--- src/rtl/draw_box_if.sv ---
// Screen-request channel between the box drawer (master) and the screen writer (slave).
// The writer sweeps the requested rectangle and reports each pixel back.
interface draw_box_if #(
   parameter int WIDTH        = 8,
   parameter int COLOUR_WIDTH = 3
);
   logic                    screen_start;
   logic [COLOUR_WIDTH-1:0] new_screen_colour;
   logic [WIDTH-1:0]        screen_x_min;
   logic [WIDTH-1:0]        screen_y_min;
   logic [WIDTH-1:0]        screen_x_range;
   logic [WIDTH-1:0]        screen_y_range;
   logic [WIDTH-1:0]        screen_x;
   logic [WIDTH-1:0]        screen_y;
   logic [COLOUR_WIDTH-1:0] old_screen_colour;
   logic                    screen_done;

   modport master (
      output screen_start, new_screen_colour,
      output screen_x_min, screen_y_min, screen_x_range, screen_y_range,
      input  screen_x, screen_y, old_screen_colour, screen_done
   );

   modport slave (
      input  screen_start, new_screen_colour,
      input  screen_x_min, screen_y_min, screen_x_range, screen_y_range,
      output screen_x, screen_y, old_screen_colour, screen_done
   );
endinterface

--- src/rtl/draw_box.sv ---
// Box drawer: turns a two-corner box command into one rectangle request for the screen
// writer and colours each swept pixel, leaving interior pixels untouched in outline mode.
module draw_box #(
   parameter int WIDTH        = 8,
   parameter int COLOUR_WIDTH = 3
) (
   input  logic                    clock,
   input  logic                    reset,
   input  logic [WIDTH-1:0]        x0,
   input  logic [WIDTH-1:0]        y0,
   input  logic [WIDTH-1:0]        x1,
   input  logic [WIDTH-1:0]        y1,
   input  logic [COLOUR_WIDTH-1:0] colour,
   input  logic                    fill,
   input  logic                    draw_en,
   output logic                    ready,
   output logic                    done,
   output logic [2*WIDTH:0]        pixels_drawn,
   draw_box_if.master              scr
);
   typedef enum logic [1:0] {
      S_IDLE  = 2'd0,
      S_START = 2'd1,
      S_BUSY  = 2'd2,
      S_DONE  = 2'd3
   } state_t;

   localparam int PIX_W = 2*WIDTH+1;

   state_t                  state_r;
   state_t                  state_nxt_s;
   logic [WIDTH-1:0]        x_min_r;
   logic [WIDTH-1:0]        y_min_r;
   logic [WIDTH-1:0]        x_range_r;
   logic [WIDTH-1:0]        y_range_r;
   logic [COLOUR_WIDTH-1:0] colour_r;
   logic                    fill_r;
   logic                    ready_r;
   logic                    start_r;
   logic                    done_r;
   logic [PIX_W-1:0]        pixels_r;
   logic                    accept_s;
   logic                    on_s;
   logic [WIDTH-1:0]        x_max_s;
   logic [WIDTH-1:0]        y_max_s;
   logic [COLOUR_WIDTH-1:0] new_colour_s;

   function automatic logic [WIDTH-1:0] min_of(input logic [WIDTH-1:0] a, input logic [WIDTH-1:0] b);
      return (a < b) ? a : b;
   endfunction

   function automatic logic [WIDTH-1:0] abs_diff(input logic [WIDTH-1:0] a, input logic [WIDTH-1:0] b);
      return (a < b) ? (b - a) : (a - b);
   endfunction

   assign accept_s = draw_en & (state_r == S_IDLE);

   // Next-state decode
   always_comb begin
      state_nxt_s = state_r;
      case (state_r)
         S_IDLE: begin
            if (draw_en) state_nxt_s = S_START;
            else         state_nxt_s = S_IDLE;
         end
         S_START: state_nxt_s = S_BUSY;
         S_BUSY: begin
            if (scr.screen_done) state_nxt_s = S_DONE;
            else                 state_nxt_s = S_BUSY;
         end
         S_DONE:  state_nxt_s = S_IDLE;
         default: state_nxt_s = S_IDLE;
      endcase
   end

   // State register; handshake outputs are registered from the next state
   always_ff @(posedge clock) begin
      if (reset) begin
         state_r <= S_IDLE;
         ready_r <= 1'b1;
         start_r <= 1'b0;
         done_r  <= 1'b0;
      end else begin
         state_r <= state_nxt_s;
         ready_r <= (state_nxt_s == S_IDLE);
         start_r <= (state_nxt_s == S_START);
         done_r  <= (state_nxt_s == S_DONE);
      end
   end

   // Command capture and coloured-pixel counter
   always_ff @(posedge clock) begin
      if (reset) begin
         x_min_r   <= {WIDTH{1'b0}};
         y_min_r   <= {WIDTH{1'b0}};
         x_range_r <= {WIDTH{1'b0}};
         y_range_r <= {WIDTH{1'b0}};
         colour_r  <= {COLOUR_WIDTH{1'b0}};
         fill_r    <= 1'b0;
         pixels_r  <= {PIX_W{1'b0}};
      end else if (accept_s) begin
         x_min_r   <= min_of(x0, x1);
         y_min_r   <= min_of(y0, y1);
         x_range_r <= abs_diff(x0, x1);
         y_range_r <= abs_diff(y0, y1);
         colour_r  <= colour;
         fill_r    <= fill;
         pixels_r  <= {PIX_W{1'b0}};
      end else if ((state_r == S_BUSY) && on_s) begin
         pixels_r  <= pixels_r + {{(PIX_W-1){1'b0}}, 1'b1};
      end else begin
         pixels_r  <= pixels_r;
      end
   end

   // Border test uses WIDTH-bit sums; min+range never wraps
   always_comb begin
      x_max_s = x_min_r + x_range_r;
      y_max_s = y_min_r + y_range_r;
      on_s    = fill_r
              | (scr.screen_x == x_min_r) | (scr.screen_x == x_max_s)
              | (scr.screen_y == y_min_r) | (scr.screen_y == y_max_s);
      if (on_s) new_colour_s = colour_r;
      else      new_colour_s = scr.old_screen_colour;
   end

   assign ready                 = ready_r;
   assign done                  = done_r;
   assign pixels_drawn          = pixels_r;
   assign scr.screen_start      = start_r;
   assign scr.new_screen_colour = new_colour_s;
   assign scr.screen_x_min      = x_min_r;
   assign scr.screen_y_min      = y_min_r;
   assign scr.screen_x_range    = x_range_r;
   assign scr.screen_y_range    = y_range_r;
endmodule

--- src/flat_wrapper.sv ---
// flat-port wrapper written by rule: the top's interface ports become plain ports
module draw_box_flat 
#(
   parameter int WIDTH        = 8,
   parameter int COLOUR_WIDTH = 3
)
  (clock, reset, x0, y0, x1, y1, colour, fill, draw_en, ready, done, pixels_drawn, scr_screen_start, scr_new_screen_colour, scr_screen_x_min, scr_screen_y_min, scr_screen_x_range, scr_screen_y_range, scr_screen_x, scr_screen_y, scr_old_screen_colour, scr_screen_done);
  draw_box_if #(.WIDTH(WIDTH), .COLOUR_WIDTH(COLOUR_WIDTH)) scr_i ();
  input  logic clock;
  input  logic reset;
  input  logic [WIDTH-1:0] x0;
  input  logic [WIDTH-1:0] y0;
  input  logic [WIDTH-1:0] x1;
  input  logic [WIDTH-1:0] y1;
  input  logic [COLOUR_WIDTH-1:0] colour;
  input  logic fill;
  input  logic draw_en;
  output logic ready;
  output logic done;
  output logic [2*WIDTH:0] pixels_drawn;
  output wire logic [$bits(scr_i.screen_start)-1:0] scr_screen_start;
  output wire logic [$bits(scr_i.new_screen_colour)-1:0] scr_new_screen_colour;
  output wire logic [$bits(scr_i.screen_x_min)-1:0] scr_screen_x_min;
  output wire logic [$bits(scr_i.screen_y_min)-1:0] scr_screen_y_min;
  output wire logic [$bits(scr_i.screen_x_range)-1:0] scr_screen_x_range;
  output wire logic [$bits(scr_i.screen_y_range)-1:0] scr_screen_y_range;
  input wire logic [$bits(scr_i.screen_x)-1:0] scr_screen_x;
  input wire logic [$bits(scr_i.screen_y)-1:0] scr_screen_y;
  input wire logic [$bits(scr_i.old_screen_colour)-1:0] scr_old_screen_colour;
  input wire logic [$bits(scr_i.screen_done)-1:0] scr_screen_done;
  assign scr_screen_start = scr_i.screen_start;
  assign scr_new_screen_colour = scr_i.new_screen_colour;
  assign scr_screen_x_min = scr_i.screen_x_min;
  assign scr_screen_y_min = scr_i.screen_y_min;
  assign scr_screen_x_range = scr_i.screen_x_range;
  assign scr_screen_y_range = scr_i.screen_y_range;
  assign scr_i.screen_x = scr_screen_x;
  assign scr_i.screen_y = scr_screen_y;
  assign scr_i.old_screen_colour = scr_old_screen_colour;
  assign scr_i.screen_done = scr_screen_done;
  draw_box #(.WIDTH(WIDTH), .COLOUR_WIDTH(COLOUR_WIDTH)) u_core (.clock(clock), .reset(reset), .x0(x0), .y0(y0), .x1(x1), .y1(y1), .colour(colour), .fill(fill), .draw_en(draw_en), .ready(ready), .done(done), .pixels_drawn(pixels_drawn), .scr(scr_i));
endmodule
--- config.mk ---
export PLATFORM = ihp-sg13g2
export DESIGN_NAME = draw_box_flat
export DESIGN_NICKNAME = d
export VERILOG_FILES = /design/src/rtl/draw_box_if.sv /design/src/rtl/draw_box.sv /design/src/flat_wrapper.sv
export SDC_FILE = /design/constraint.sdc
export NUM_CORES = 1
export LEC_CHECK = 0
export BUFFER_PORTS_ARGS = -buffer_cell sg13g2_buf_2
export CAP_MARGIN = 20
export CORE_MARGIN = 24
export CORE_UTILIZATION = 55
export CTS_BUF_LIST = sg13g2_buf_8 sg13g2_buf_16
export DETAILED_ROUTE_END_ITERATION = 10
export HOLD_SLACK_MARGIN = 0.03
export PLACE_DENSITY_LB_ADDON = 0.3
export SLEW_MARGIN = 10
export SYNTH_ARGS = -nofsm -noshare
export SYNTH_HDL_FRONTEND = slang
export SYNTH_SLANG_ARGS = --single-unit
--- constraint.sdc ---
create_clock -name clock -period 2.8 [get_ports clock]
set_input_delay 0.42 -clock clock [delete_from_list [all_inputs] [get_ports clock]]
set_output_delay 0.42 -clock clock [all_outputs]
set_load 0.02 [all_outputs]
* After elaboration in Yosys (flattened, before gate mapping)
Index checks and enable logic that the tools add are counted.
** Word-level totals
- Flip-flop bits (word level) :: 58
- Latch bits :: 0
- RAM bits :: 0
- ROM bits :: 0
- Input port bits :: 59
- Output and inout bits :: 55
- Memories :: 0
** Cells by class
- Add/sub/neg operators :: 7
- Multiply operators :: 0
- Divide/modulo/power cells :: 0
- Order comparisons :: 2
- Eq/ne operators :: 9
- Shift-type cells :: 0
- Multiplexer cells :: 8
- Bitwise logic cells :: 5
- Reductions and logical operators :: 4
** Operator list (number)
- $eq 8x8->1 :: 4
- $mux 8 :: 4
- $sub 8x8->8 :: 4
- $add 17x1->17 const B :: 1
- $add 8x8->8 :: 2
- $lt 8x8->1 :: 2
- $pmux 2 s4 :: 1
- $eq 2x2->1 const B :: 3
- $eq 2x1->1 const B :: 2
- $logic_not 2->1 :: 2
- $or 1x1->1 :: 4
- $mux 3 :: 1
- $mux 1 :: 2
- $reduce_or 2->1 :: 1
- $and 1x1->1 :: 1
- $logic_and 1x1->1 :: 1

* Logic depth before layout (Yosys ltp)
Gate-level depths: netlist of run 1.
- Word-level depth :: 6
- Mapped depth :: 13
- Gate-level depth less buffers :: 9

* Least setup slack after synthesis of run 1
Ideal clock, no wire load.
- Path type :: input to output
- Start point :: input port scr_screen_y[7]
- End point :: output port scr_new_screen_colour[0]
- Arrival time :: 1.721 ns
- Required time :: 2.380 ns
- Path slack :: 0.659 ns
- Stages on the path :: 10
- Cells stage by stage :: xor2_1 xor2_1 o21ai_1 and4_2 nor3_1 nor4_2 a221oi_1 buf_4 buf_16 mux2_2
** On the way
- Longest elaborated chain between the ends :: 4
- Elaborated cells between the ends (all ways) :: 5
- Those cells by class :: eq/ne (2); mux (1); bitwise (2)
** RTL lines
- start, declared :: line flat_wrapper.sv:28 : input wire logic [$bits(scr_i.screen_y)-1:0] scr_screen_y;
- $eq 8x8->1 :: line draw_box.sv:122 : | (scr.screen_y == y_min_r) | (scr.screen_y == y_max_s);
- $or 1x1->1 :: line draw_box.sv:122
- $or 1x1->1 (*) :: line draw_box.sv:122
- $mux 3 (*) :: line draw_box.sv:123 : if (on_s) new_colour_s = colour_r;
- end, declared :: line flat_wrapper.sv:22 : output wire logic [$bits(scr_i.new_screen_colour)-1:0] scr_new_screen_colour;
Mark *: on every way between the ends. The rest lies on a longest branch, timed or not.

* Worst setup path in the final report of run 1
- Start point :: register u_core.y_range_r[2] (netlist: u_core.scr.screen_y_range[2])
- End point :: output port scr_new_screen_colour[1]
** On the way
- Longest elaborated chain between the ends :: 4
** RTL lines
- start, declared :: line draw_box.sv:35 : logic [WIDTH-1:0] y_range_r;
- start signal, assigned :: line draw_box.sv:97 : y_range_r <= {WIDTH{1'b0}};
- start signal, assigned :: line draw_box.sv:105 : y_range_r <= abs_diff(y0, y1);
- $add 8x8->8 :: line draw_box.sv:119 : y_max_s = y_min_r + y_range_r;
- $eq 8x8->1 :: line draw_box.sv:122
- $or 1x1->1 :: line draw_box.sv:122
- $mux 3 :: line draw_box.sv:123
Every way passes these cells.

==> results of run 1 <==
[stage by stage]
stage | hold WS, ps | total power, mW | instance area, um^2
6_report | 289 | 2.94 | 11200
5_1_grt | 280 | 3.05 | 11200
4_1_cts | 270 | 2.95 | 11200
3_5_place_dp | 311 | 1.77 | 10400
3_3_place_gp | 304 | 1.75 | 10400
2_1_floorplan | 292 | 1.63 | 9760
[cell families (layout without fill, tap and decap cells)]
| group | Yosys count | in the layout | synth area share |
|---|---|---|---|
| multiplexers | 38 | 38 | 0.0746 |
| AO/OA/AOI/OAI | 147 | 147 | 0.162 |
| buffers and inverters | 98 | 215 | 0.0874 |
| XOR/XNOR | 40 | 40 | 0.0621 |
| AND/OR/NAND/NOR | 316 | 316 | 0.309 |
| flip-flops | 58 | 58 | 0.304 |
| other | 1 | 58 | 0.000777 |
[area by class of cell]
| type | count | share of cell area |
|---|---|---|
| inverters | 54 | 0.0262 |
| clock buffers | 17 | 0.0667 |
| repair buffers | 138 | 0.108 |
| multi-input cells | 541 | 0.506 |
| clock inverters | 6 | 0.00291 |
| flip-flops and latches | 58 | 0.253 |
| tie cells | 58 | 0.0375 |
[flip-flops by register name (all words and copies together) (netlist names), 2 cells and up]
name                       count
u_core.colour_r                3
u_core.pixels_drawn           17
u_core.scr.screen_x_min        8
u_core.scr.screen_x_range      8
u_core.scr.screen_y_min        8
u_core.scr.screen_y_range      8
u_core.state_r                 2
[cell usage after synthesis (2+ instances only)]
| cell type | count | area share |
|---|---|---|
| a21o_1 | 14 | 0.019 |
| nor2_1 | 70 | 0.054 |
| a22oi_1 | 22 | 0.026 |
| o21ai_1 | 55 | 0.053 |
| xor2_1 | 19 | 0.030 |
| and4_2 | 2 | 0.0035 |
| nor2b_1 | 14 | 0.014 |
| nor4_2 | 4 | 0.0093 |
| dfrbpq_1 | 58 | 0.30 |
| nand2_1 | 60 | 0.047 |
| nor3_2 | 4 | 0.0070 |
| or2_1 | 12 | 0.012 |
| nand2b_1 | 28 | 0.027 |
| nor4_1 | 3 | 0.0035 |
| nand3b_1 | 8 | 0.011 |
| or3_1 | 11 | 0.015 |
| xnor2_1 | 21 | 0.033 |
| nand4_1 | 15 | 0.017 |
| a221oi_1 | 15 | 0.023 |
| and3_1 | 5 | 0.0068 |
| buf_2 | 7 | 0.0068 |
| mux2_2 | 4 | 0.0085 |
| or4_1 | 7 | 0.011 |
| nor3_1 | 24 | 0.023 |
| buf_1 | 20 | 0.016 |
| nand3_1 | 25 | 0.024 |
| buf_4 | 11 | 0.017 |
| buf_8 | 4 | 0.010 |
| and2_1 | 22 | 0.021 |
| a21oi_1 | 40 | 0.039 |
| mux2_1 | 34 | 0.066 |
| inv_1 | 54 | 0.031 |
[placed cells by master, fill, tap and decap left out]
| cell | Yosys | final |
|---|---|---|
| buf_2 | 7 | 115 |
| nor2_1 | 70 | 70 |
| nand2_1 | 60 | 60 |
| inv_1 | 54 | 60 |
| dfrbpq_1 | 58 | 58 |
| tiehi | 1 | 58 |
| o21ai_1 | 55 | 55 |
| a21oi_1 | 40 | 40 |
| mux2_1 | 34 | 34 |
| nand2b_1 | 28 | 28 |
| nand3_1 | 25 | 25 |
| nor3_1 | 24 | 24 |
| buf_1 | 20 | 23 |
| a22oi_1 | 22 | 22 |
| and2_1 | 22 | 22 |
| xnor2_1 | 21 | 21 |
| xor2_1 | 19 | 19 |
| buf_16 | 1 | 16 |
| nand4_1 | 15 | 15 |
| a221oi_1 | 15 | 15 |
| a21o_1 | 14 | 14 |
| nor2b_1 | 14 | 14 |
| or2_1 | 12 | 12 |
| or3_1 | 11 | 11 |
| nand3b_1 | 8 | 8 |
| or4_1 | 7 | 7 |
| and3_1 | 5 | 5 |
| mux2_2 | 4 | 4 |
| nor4_2 | 4 | 4 |
| nor3_2 | 4 | 4 |
| nor4_1 | 3 | 3 |
| and4_2 | 2 | 2 |
| a21oi_2 | 1 | 1 |
| nand2b_2 | 1 | 1 |
| nor2b_2 | 1 | 1 |
| buf_8 | 4 | 1 |
[per-layer routing]
metal	vias up	share of wire	track usage
Metal1	2733	-	-
Metal2	2360	0.55	0.246
Metal3	187	0.41	0.128
Metal4	0	0.041	0.00157
Metal5	-	0	0
[worst max-delay path, delay by kind of cell, from the launching register on]
kind / cells / cell delay (ps)
mux: 1 / 170
buf+inv: 2 / 260
flops: 1 / 220
simple gates: 5 / 780
compound gates: 2 / 450
[power breakdown]
part | internal (mW) | switching [mW] | total (mW)
combinational | 0.222 | 0.298 | 0.520
clock | 0.859 | 0.314 | 1.17
sequential | 1.19 | 0.0536 | 1.25
[final timing paths]
path,cells past startpoint,startpoint,to
min,2,reset,u_core.state_r[1]
max,10,u_core.scr.screen_y_range[2],scr_new_screen_colour[1]
max reg2reg,12,u_core.scr.screen_y_range[2],u_core.pixels_drawn[6]
min reg2reg,2,u_core.colour_r[1],u_core.colour_r[1]
==> results.json, run 1 <==
{
  "tightest_slew_ps": 379,
  "wl_metal3_um": 8520,
  "yosysWarnings": 1,
  "failed_checks": "max-fanout violations",
  "die_h_um": 178,
  "fmax_mhz": 386,
  "via_per_inst": 6.06,
  "place.gp.congestion": 0.495,
  "regToRegSetupSlack_ps": 360,
  "cts_tree": "built",
  "dieArea_mm2": 0.0318,
  "grt_pass1_vias": 5193,
  "peakVddDrop_mv": 4.95,
  "fin_skew_ps": 4.15,
  "ys.flop_type": "dfrbpq_1",
  "status": "finished, violations left",
  "drt_iter0_markers": 386,
  "place_ws_ps": 262,
  "min_path_type": "primary input to register",
  "slew_headroom": 0.849,
  "crit_required_ps": 2380,
  "syn_area_mm2": 0.00935,
  "slowest_delay_ps": 340,
  "drv_fanout": 1,
  "drv_slew": 0,
  "finalNonFillerCells": 872,
  "cp_max_fo": 6,
  "cts_setup_buffers": 0,
  "cp-start-kind": "register",
  "drc": 0,
  "wl_um": 20900,
  "antenna_found_initial": 0,
  "area_growth_pct": 20.2,
  "synth.avg_cell_area_um2": 13.4,
  "setup_tns_ps": 0,
  "dr_wl_metal4_um": 858,
  "drive_gt1_frac": 0.171,
  "syn_inst": 698,
  "post-route-period-util": 0.924,
  "setup_viol": 0,
  "vias": 5280,
  "fin_crit_ps": 2590,
  "start_util": 0.576,
  "finalHoldViolations": 0,
  "firstDrtPassIters": 5,
  "clk_latency_ps": 290,
  "path_class": "register to primary output",
  "hpwl_um": 17300,
  "overflow": 0,
  "wl_per_cell_um": 24.0,
  "seq_area_frac_synth": 0.304,
  "diodes": 0,
  "worst_path_max_delay_cell": "a221oi_1",
  "hold_buffers": 0,
  "die_w_um": 178,
  "grt_util_all_layers": 0.0903,
  "grt_first_pass_wirelength_um": 33500,
  "multi_input_area_mm2": 0.00568,
  "port_buffers": 113,
  "antenna_left": 0,
  "post_cts_resized": 0,
  "clkSlewWorstSetupHoldPaths_ps": 30,
  "grt_max_degree": 17,
  "rsz0062_at_grt": "no",
  "crit_top_cell": "a221oi_1",
  "synth_cell_types": 38,
  "cts_max_level": 4,
  "fin_nets": 927,
  "wl_metal2_um": 11500,
  "worstPathArrival_ps": 2170,
  "cp-end-kind": "primary output",
  "utilization": 0.692,
  "cts_buffers": 17,
  "io_pins": 114,
  "maxCapViolCount": 0,
  "rows": 33,
  "taps": 0,
  "dp_cells": 849,
  "power_leakage_nw": 380,
  "fin_ws_ps": 212,
  "regArea_mm2": 0.00284,
  "synth_seq_cells": 58,
  "cts_sinks": 58,
  "clk_path_buf_depth": 2,
  "core_area_mm2": 0.0162,
  "path_cells": "nor2_1 > nor3_1 > a221oi_1 > or3_1 > nand3_1 > nor4_2 > a221oi_1 > buf_1 > mux2_2 > buf_2",
  "p_per_area_mw_per_mm2": 262,
  "fillers": 820,
  "cts_root_buffer": "buf_8"
}
(Power assumes the default switching activity.)
==> run 2: changes to the inputs <==
- CORE_UTILIZATION: 55 -> 34
- clock period: 2.8 -> 2.85 ns (I/O delays scaled with it)
==> run 2 against run 1 <==
Largest cell class unchanged. Total power decreased by 1.6%. Sequential share of layout area stayed put. Worst hold slack improved by 3.0 ps. Final cell count unchanged. Worst setup slack better by 22 ps. Combinational power decreased by 2%. The run still ends with max-fanout violations unresolved. Global-route usage down 2.7 points. Register-to-register slack better by 260 ps. Clock skew is 4.8 ps higher. Critical path type unchanged. Largest power group unchanged. Via count decreased by 5.2%.
==> results.json, run 2 (synthesis gave the netlist of run 1 again) <==
{
  "dieArea_mm2": 0.0457,
  "drc": 0,
  "rsz0062_at_grt": "no",
  "power_frac_clock": 0.401,
  "most-common-layout-cells": "buf_2 (115), nor2_1 (70), nand2_1 (60), inv_1 (60)",
  "cts_buffers": 17,
  "finalPower_mw": 2.89,
  "drv_slew": 0,
  "fin_nets": 927,
  "taps": 0,
  "seq_power_share": 0.423,
  "cp-end-kind": "primary output",
  "cts_setup_buffers": 0,
  "rows": 43,
  "vias": 5003,
  "grt_max_degree": 17,
  "cp-start-kind": "register",
  "cts_tree": "built",
  "place.gp.congestion": 0.548,
  "worst_path_max_delay_cell": "a221oi_1",
  "wl_metal2_um": 11400,
  "post-route-period-util": 0.918,
  "wl_um": 21400,
  "core_area_mm2": 0.0269,
  "largest_reg_flops": 17,
  "firstDrtPassIters": 4,
  "comb_power_share": 0.175,
  "switching_share": 0.227,
  "fin_skew_ps": 8.92,
  "status": "finished, violations left",
  "clk_path_buf_depth": 2,
  "grtUsagemetal2": 0.152,
  "drive_gt1_frac": 0.171,
  "antenna_found_initial": 0,
  "start_util": 0.347,
  "setup_tns_ps": 0,
  "cts_root_buffer": "buf_8",
  "setup_viol": 0,
  "cp_max_fo": 6,
  "overflow": 0,
  "hpwl_um": 17700,
  "io_pins": 114,
  "die_h_um": 214,
  "worstPathArrival_ps": 2190,
  "area_growth_pct": 20.2,
  "dr_wl_metal4_um": 212,
  "power.internal_mw": 2.23,
  "fmax_mhz": 382,
  "tightest_slew_ps": 399,
  "diodes": 0,
  "grt_util_all_layers": 0.0630,
  "hold_buffers": 0,
  "maxCapViolCount": 0,
  "grt_use_metal4": 0,
  "power_leakage_nw": 1020,
  "crit_required_ps": 2420,
  "fin_crit_ps": 2620,
  "clk_latency_ps": 300,
  "grt.metal3_usage": 0.105,
  "utilization": 0.417,
  "wl_per_cell_um": 24.6,
  "wl_metal3_um": 9800,
  "slew_headroom": 0.841,
  "finalHoldViolations": 0,
  "cts_max_level": 4,
  "post_cts_resized": 0,
  "die_w_um": 214,
  "final_common_cell": "buf_2",
  "dp_cells": 849,
  "cts_sinks": 58,
  "grt_pass1_vias": 5107,
  "via_per_inst": 5.74,
  "drt_iter0_markers": 207,
  "peakVddDrop_mv": 3.36,
  "failed_checks": "max-fanout violations",
  "holdWs_ps": 292,
  "path_cells": "a22oi_1 > nor3_1 > a221oi_1 > a22oi_1 > nor3_1 > nor4_2 > a221oi_1 > mux2_2 > buf_2",
  "drv_fanout": 1,
  "path_class": "register to primary output",
  "clkSlewWorstSetupHoldPaths_ps": 30,
  "p_per_area_mw_per_mm2": 258,
  "finalNonFillerCells": 872,
  "p_sw_mw": 0.657,
  "port_buffers": 113,
  "antenna_left": 0,
  "grt_busiest_layer": "Metal2",
  "min_path_type": "primary input to register",
  "grt_first_pass_wirelength_um": 32800,
  "slowest_delay_ps": 360
}
run 2: layer usage:
metal	part of all wire	vias to the layer above
Metal5	0	-
Metal4	0.0099	0
Metal3	0.46	65
Metal2	0.53	2204
Metal1	-	2734
run 2: critical path, delay by kind of cell, from the launching register on:
kind	cells	cell delay (ps)
simple gates	3	310
buf+inv	1	100
flops	1	220
mux	1	260
compound gates	4	1000
run 2: worst paths after layout:
kind                              startpoint                        to  slack (ps)  depth (start not counted)
setup / recovery  u_core.scr.screen_y_min[0]  scr_new_screen_colour[1]         230                          9
hold reg to reg           u_core.colour_r[1]        u_core.colour_r[1]         320                          2
setup reg to reg  u_core.scr.screen_y_min[0]    u_core.pixels_drawn[8]         620                         11
hold / removal                         reset         u_core.state_r[1]         290                          2
run 2: area by class of cell:
cell class	count	area (um^2)
inverter	54	294
tie	58	421
clock inverter	6	32.7
timing repair buffer	138	1210
sequential	58	2840
multi-input combinational	541	5680
clock buffer	17	749
fill	1786	15700
run 2: power by group through the flow:
stage               logic [mW]  clock network (mW)  registers [mW]
floorplan                0.370                   0            1.23
global placement         0.505                   0            1.23
detailed placement       0.509                   0            1.23
CTS                      0.511                1.18            1.23
global route             0.565                1.22            1.23
finish                   0.507                1.16            1.22
run 2: through the flow:
stage          setup slack [ps]  area, um^2
3_3_place_gp                329       10400
3_5_place_dp                314       10400
6_report                    234       11200
2_1_floorplan               694        9760
4_1_cts                     156       11200
5_1_grt                    33.6       11200
==> run 3: changes to the inputs <==
- REMOVE_ABC_BUFFERS: not set -> 1
==> run 3 against run 2 <==
The flow still finishes with violations (max-fanout violations). Critical endpoint is now scr_new_screen_colour[2]. Non-clock buffer count increased by 1. Sequential cell count unchanged. Count of clock-buffer cells in the layout unchanged.
==> results.json, run 3 (synthesis gave the netlist of run 1 again) <==
{
  "status": "finished, violations left",
  "failed_checks": "max-fanout violations",
  "worstPathArrival_ps": 2220,
  "cp_max_fo": 6,
  "area_growth_pct": 20.2,
  "setup_viol": 0,
  "cts_tree": "built",
  "finalHoldViolations": 0,
  "path_class": "register to primary output",
  "worst_path_max_delay_cell": "a221oi_1",
  "antenna_left": 0,
  "core_area_mm2": 0.0269,
  "slowest_delay_ps": 370,
  "crit_required_ps": 2420,
  "grt_first_pass_wirelength_um": 33100,
  "fmax_mhz": 378,
  "cp-end-kind": "primary output",
  "fin_crit_ps": 2640,
  "setup_tns_ps": 0,
  "drc": 0,
  "finalPower_mw": 2.91,
  "rows": 43,
  "dieArea_mm2": 0.0457,
  "clkSlewWorstSetupHoldPaths_ps": 30,
  "multi_input_area_mm2": 0.00568,
  "maxCapViolCount": 0,
  "place_ws_ps": 267,
  "wl_um": 21600,
  "die_w_um": 214,
  "grt_max_degree": 17,
  "drt_iter0_markers": 241,
  "fin_ws_ps": 207,
  "hpwl_um": 17700,
  "cts_setup_buffers": 0,
  "path_cells": "a22oi_1 > nor3_1 > a221oi_1 > a22oi_1 > nor3_1 > nor4_2 > a221oi_1 > mux2_2 > buf_2",
  "via_per_inst": 5.80,
  "fillers": 1783,
  "cpLargestDelayFamily": "compound AO/OA/AOI/OAI gates",
  "cts_root_buffer": "buf_8",
  "grt_pass1_vias": 5201,
  "port_buffers": 113,
  "wl_per_cell_um": 24.7,
  "min_path_type": "primary input to register",
  "fin_nets": 928,
  "diodes": 0,
  "post_cts_resized": 0,
  "peakVddDrop_mv": 2.04,
  "die_h_um": 214,
  "start_util": 0.347,
  "power_leakage_nw": 1020,
  "hold_buffers": 0,
  "post-route-period-util": 0.927,
  "clk_latency_ps": 290,
  "drive_gt1_frac": 0.171,
  "overflow": 0,
  "slew_headroom": 0.790,
  "fin_skew_ps": 3.78,
  "taps": 0,
  "cts_sinks": 58,
  "grt_util_all_layers": 0.0634,
  "clk_path_buf_depth": 2,
  "final_common_cell": "buf_2",
  "most-common-layout-cells": "buf_2 (115), nor2_1 (70), nand2_1 (60), inv_1 (60)",
  "drv_slew": 0,
  "holdWs_ps": 290,
  "cts_max_level": 4,
  "antenna_found_initial": 0,
  "place.gp.congestion": 0.524,
  "p_per_area_mw_per_mm2": 259,
  "critical_path_buf_inv_count": 1,
  "drv_fanout": 1,
  "io_pins": 114,
  "regArea_mm2": 0.00284,
  "vias": 5062,
  "tightest_slew_ps": 526,
  "firstDrtPassIters": 4,
  "rsz0062_at_grt": "no",
  "cts_buffers": 17,
  "cp-start-kind": "register",
  "largest_reg_flops": 17
}
==> run 3: cell types whose count changed in the layout (fill, tap and decap cells not counted), sizes merged <==
cell  delta
buf      +1
==> run 3: report_power, final <==
group | switching (mW) | internal (mW)
Clock | 0.331 | 0.844
Sequential | 0.0486 | 1.17
Combinational | 0.293 | 0.219
==> run 3: path summary, 6_finish.rpt <==
kind	to	depth (start not counted)	start	slack, ps
max reg2reg	u_core.pixels_drawn[1]	11	u_core.scr.screen_y_min[0]	450
max	scr_new_screen_colour[2]	9	u_core.scr.screen_y_min[0]	210
min	u_core.state_r[1]	2	reset	290
min reg2reg	u_core.scr.screen_y_min[7]	2	u_core.scr.screen_y_min[7]	320
==> run 3: per-layer routing <==
metal   vias up  track usage  wire, um
Metal4        0      0.00146       562
Metal2     2243        0.157     11500
Metal5        -            0         0
Metal1     2729            -         -
Metal3       90        0.102      9480
==> run 3: per-stage QoR <==
step	utilization	cell area [um^2]	instances
5_1_grt	0.417	11200	873
2_1_floorplan	-	9240	711
3_5_place_dp	0.388	10500	850
6_report	0.417	11200	873
4_1_cts	0.417	11200	873
3_3_place_gp	0.388	10500	850
==> run 3: layout make-up <==
type	instances	share of cell area
multi-input combinational	541	0.506
tie	58	0.0375
clock buffer	17	0.0667
sequential	58	0.253
timing repair buffer	139	0.108
inverter	54	0.0262
clock inverter	6	0.00291
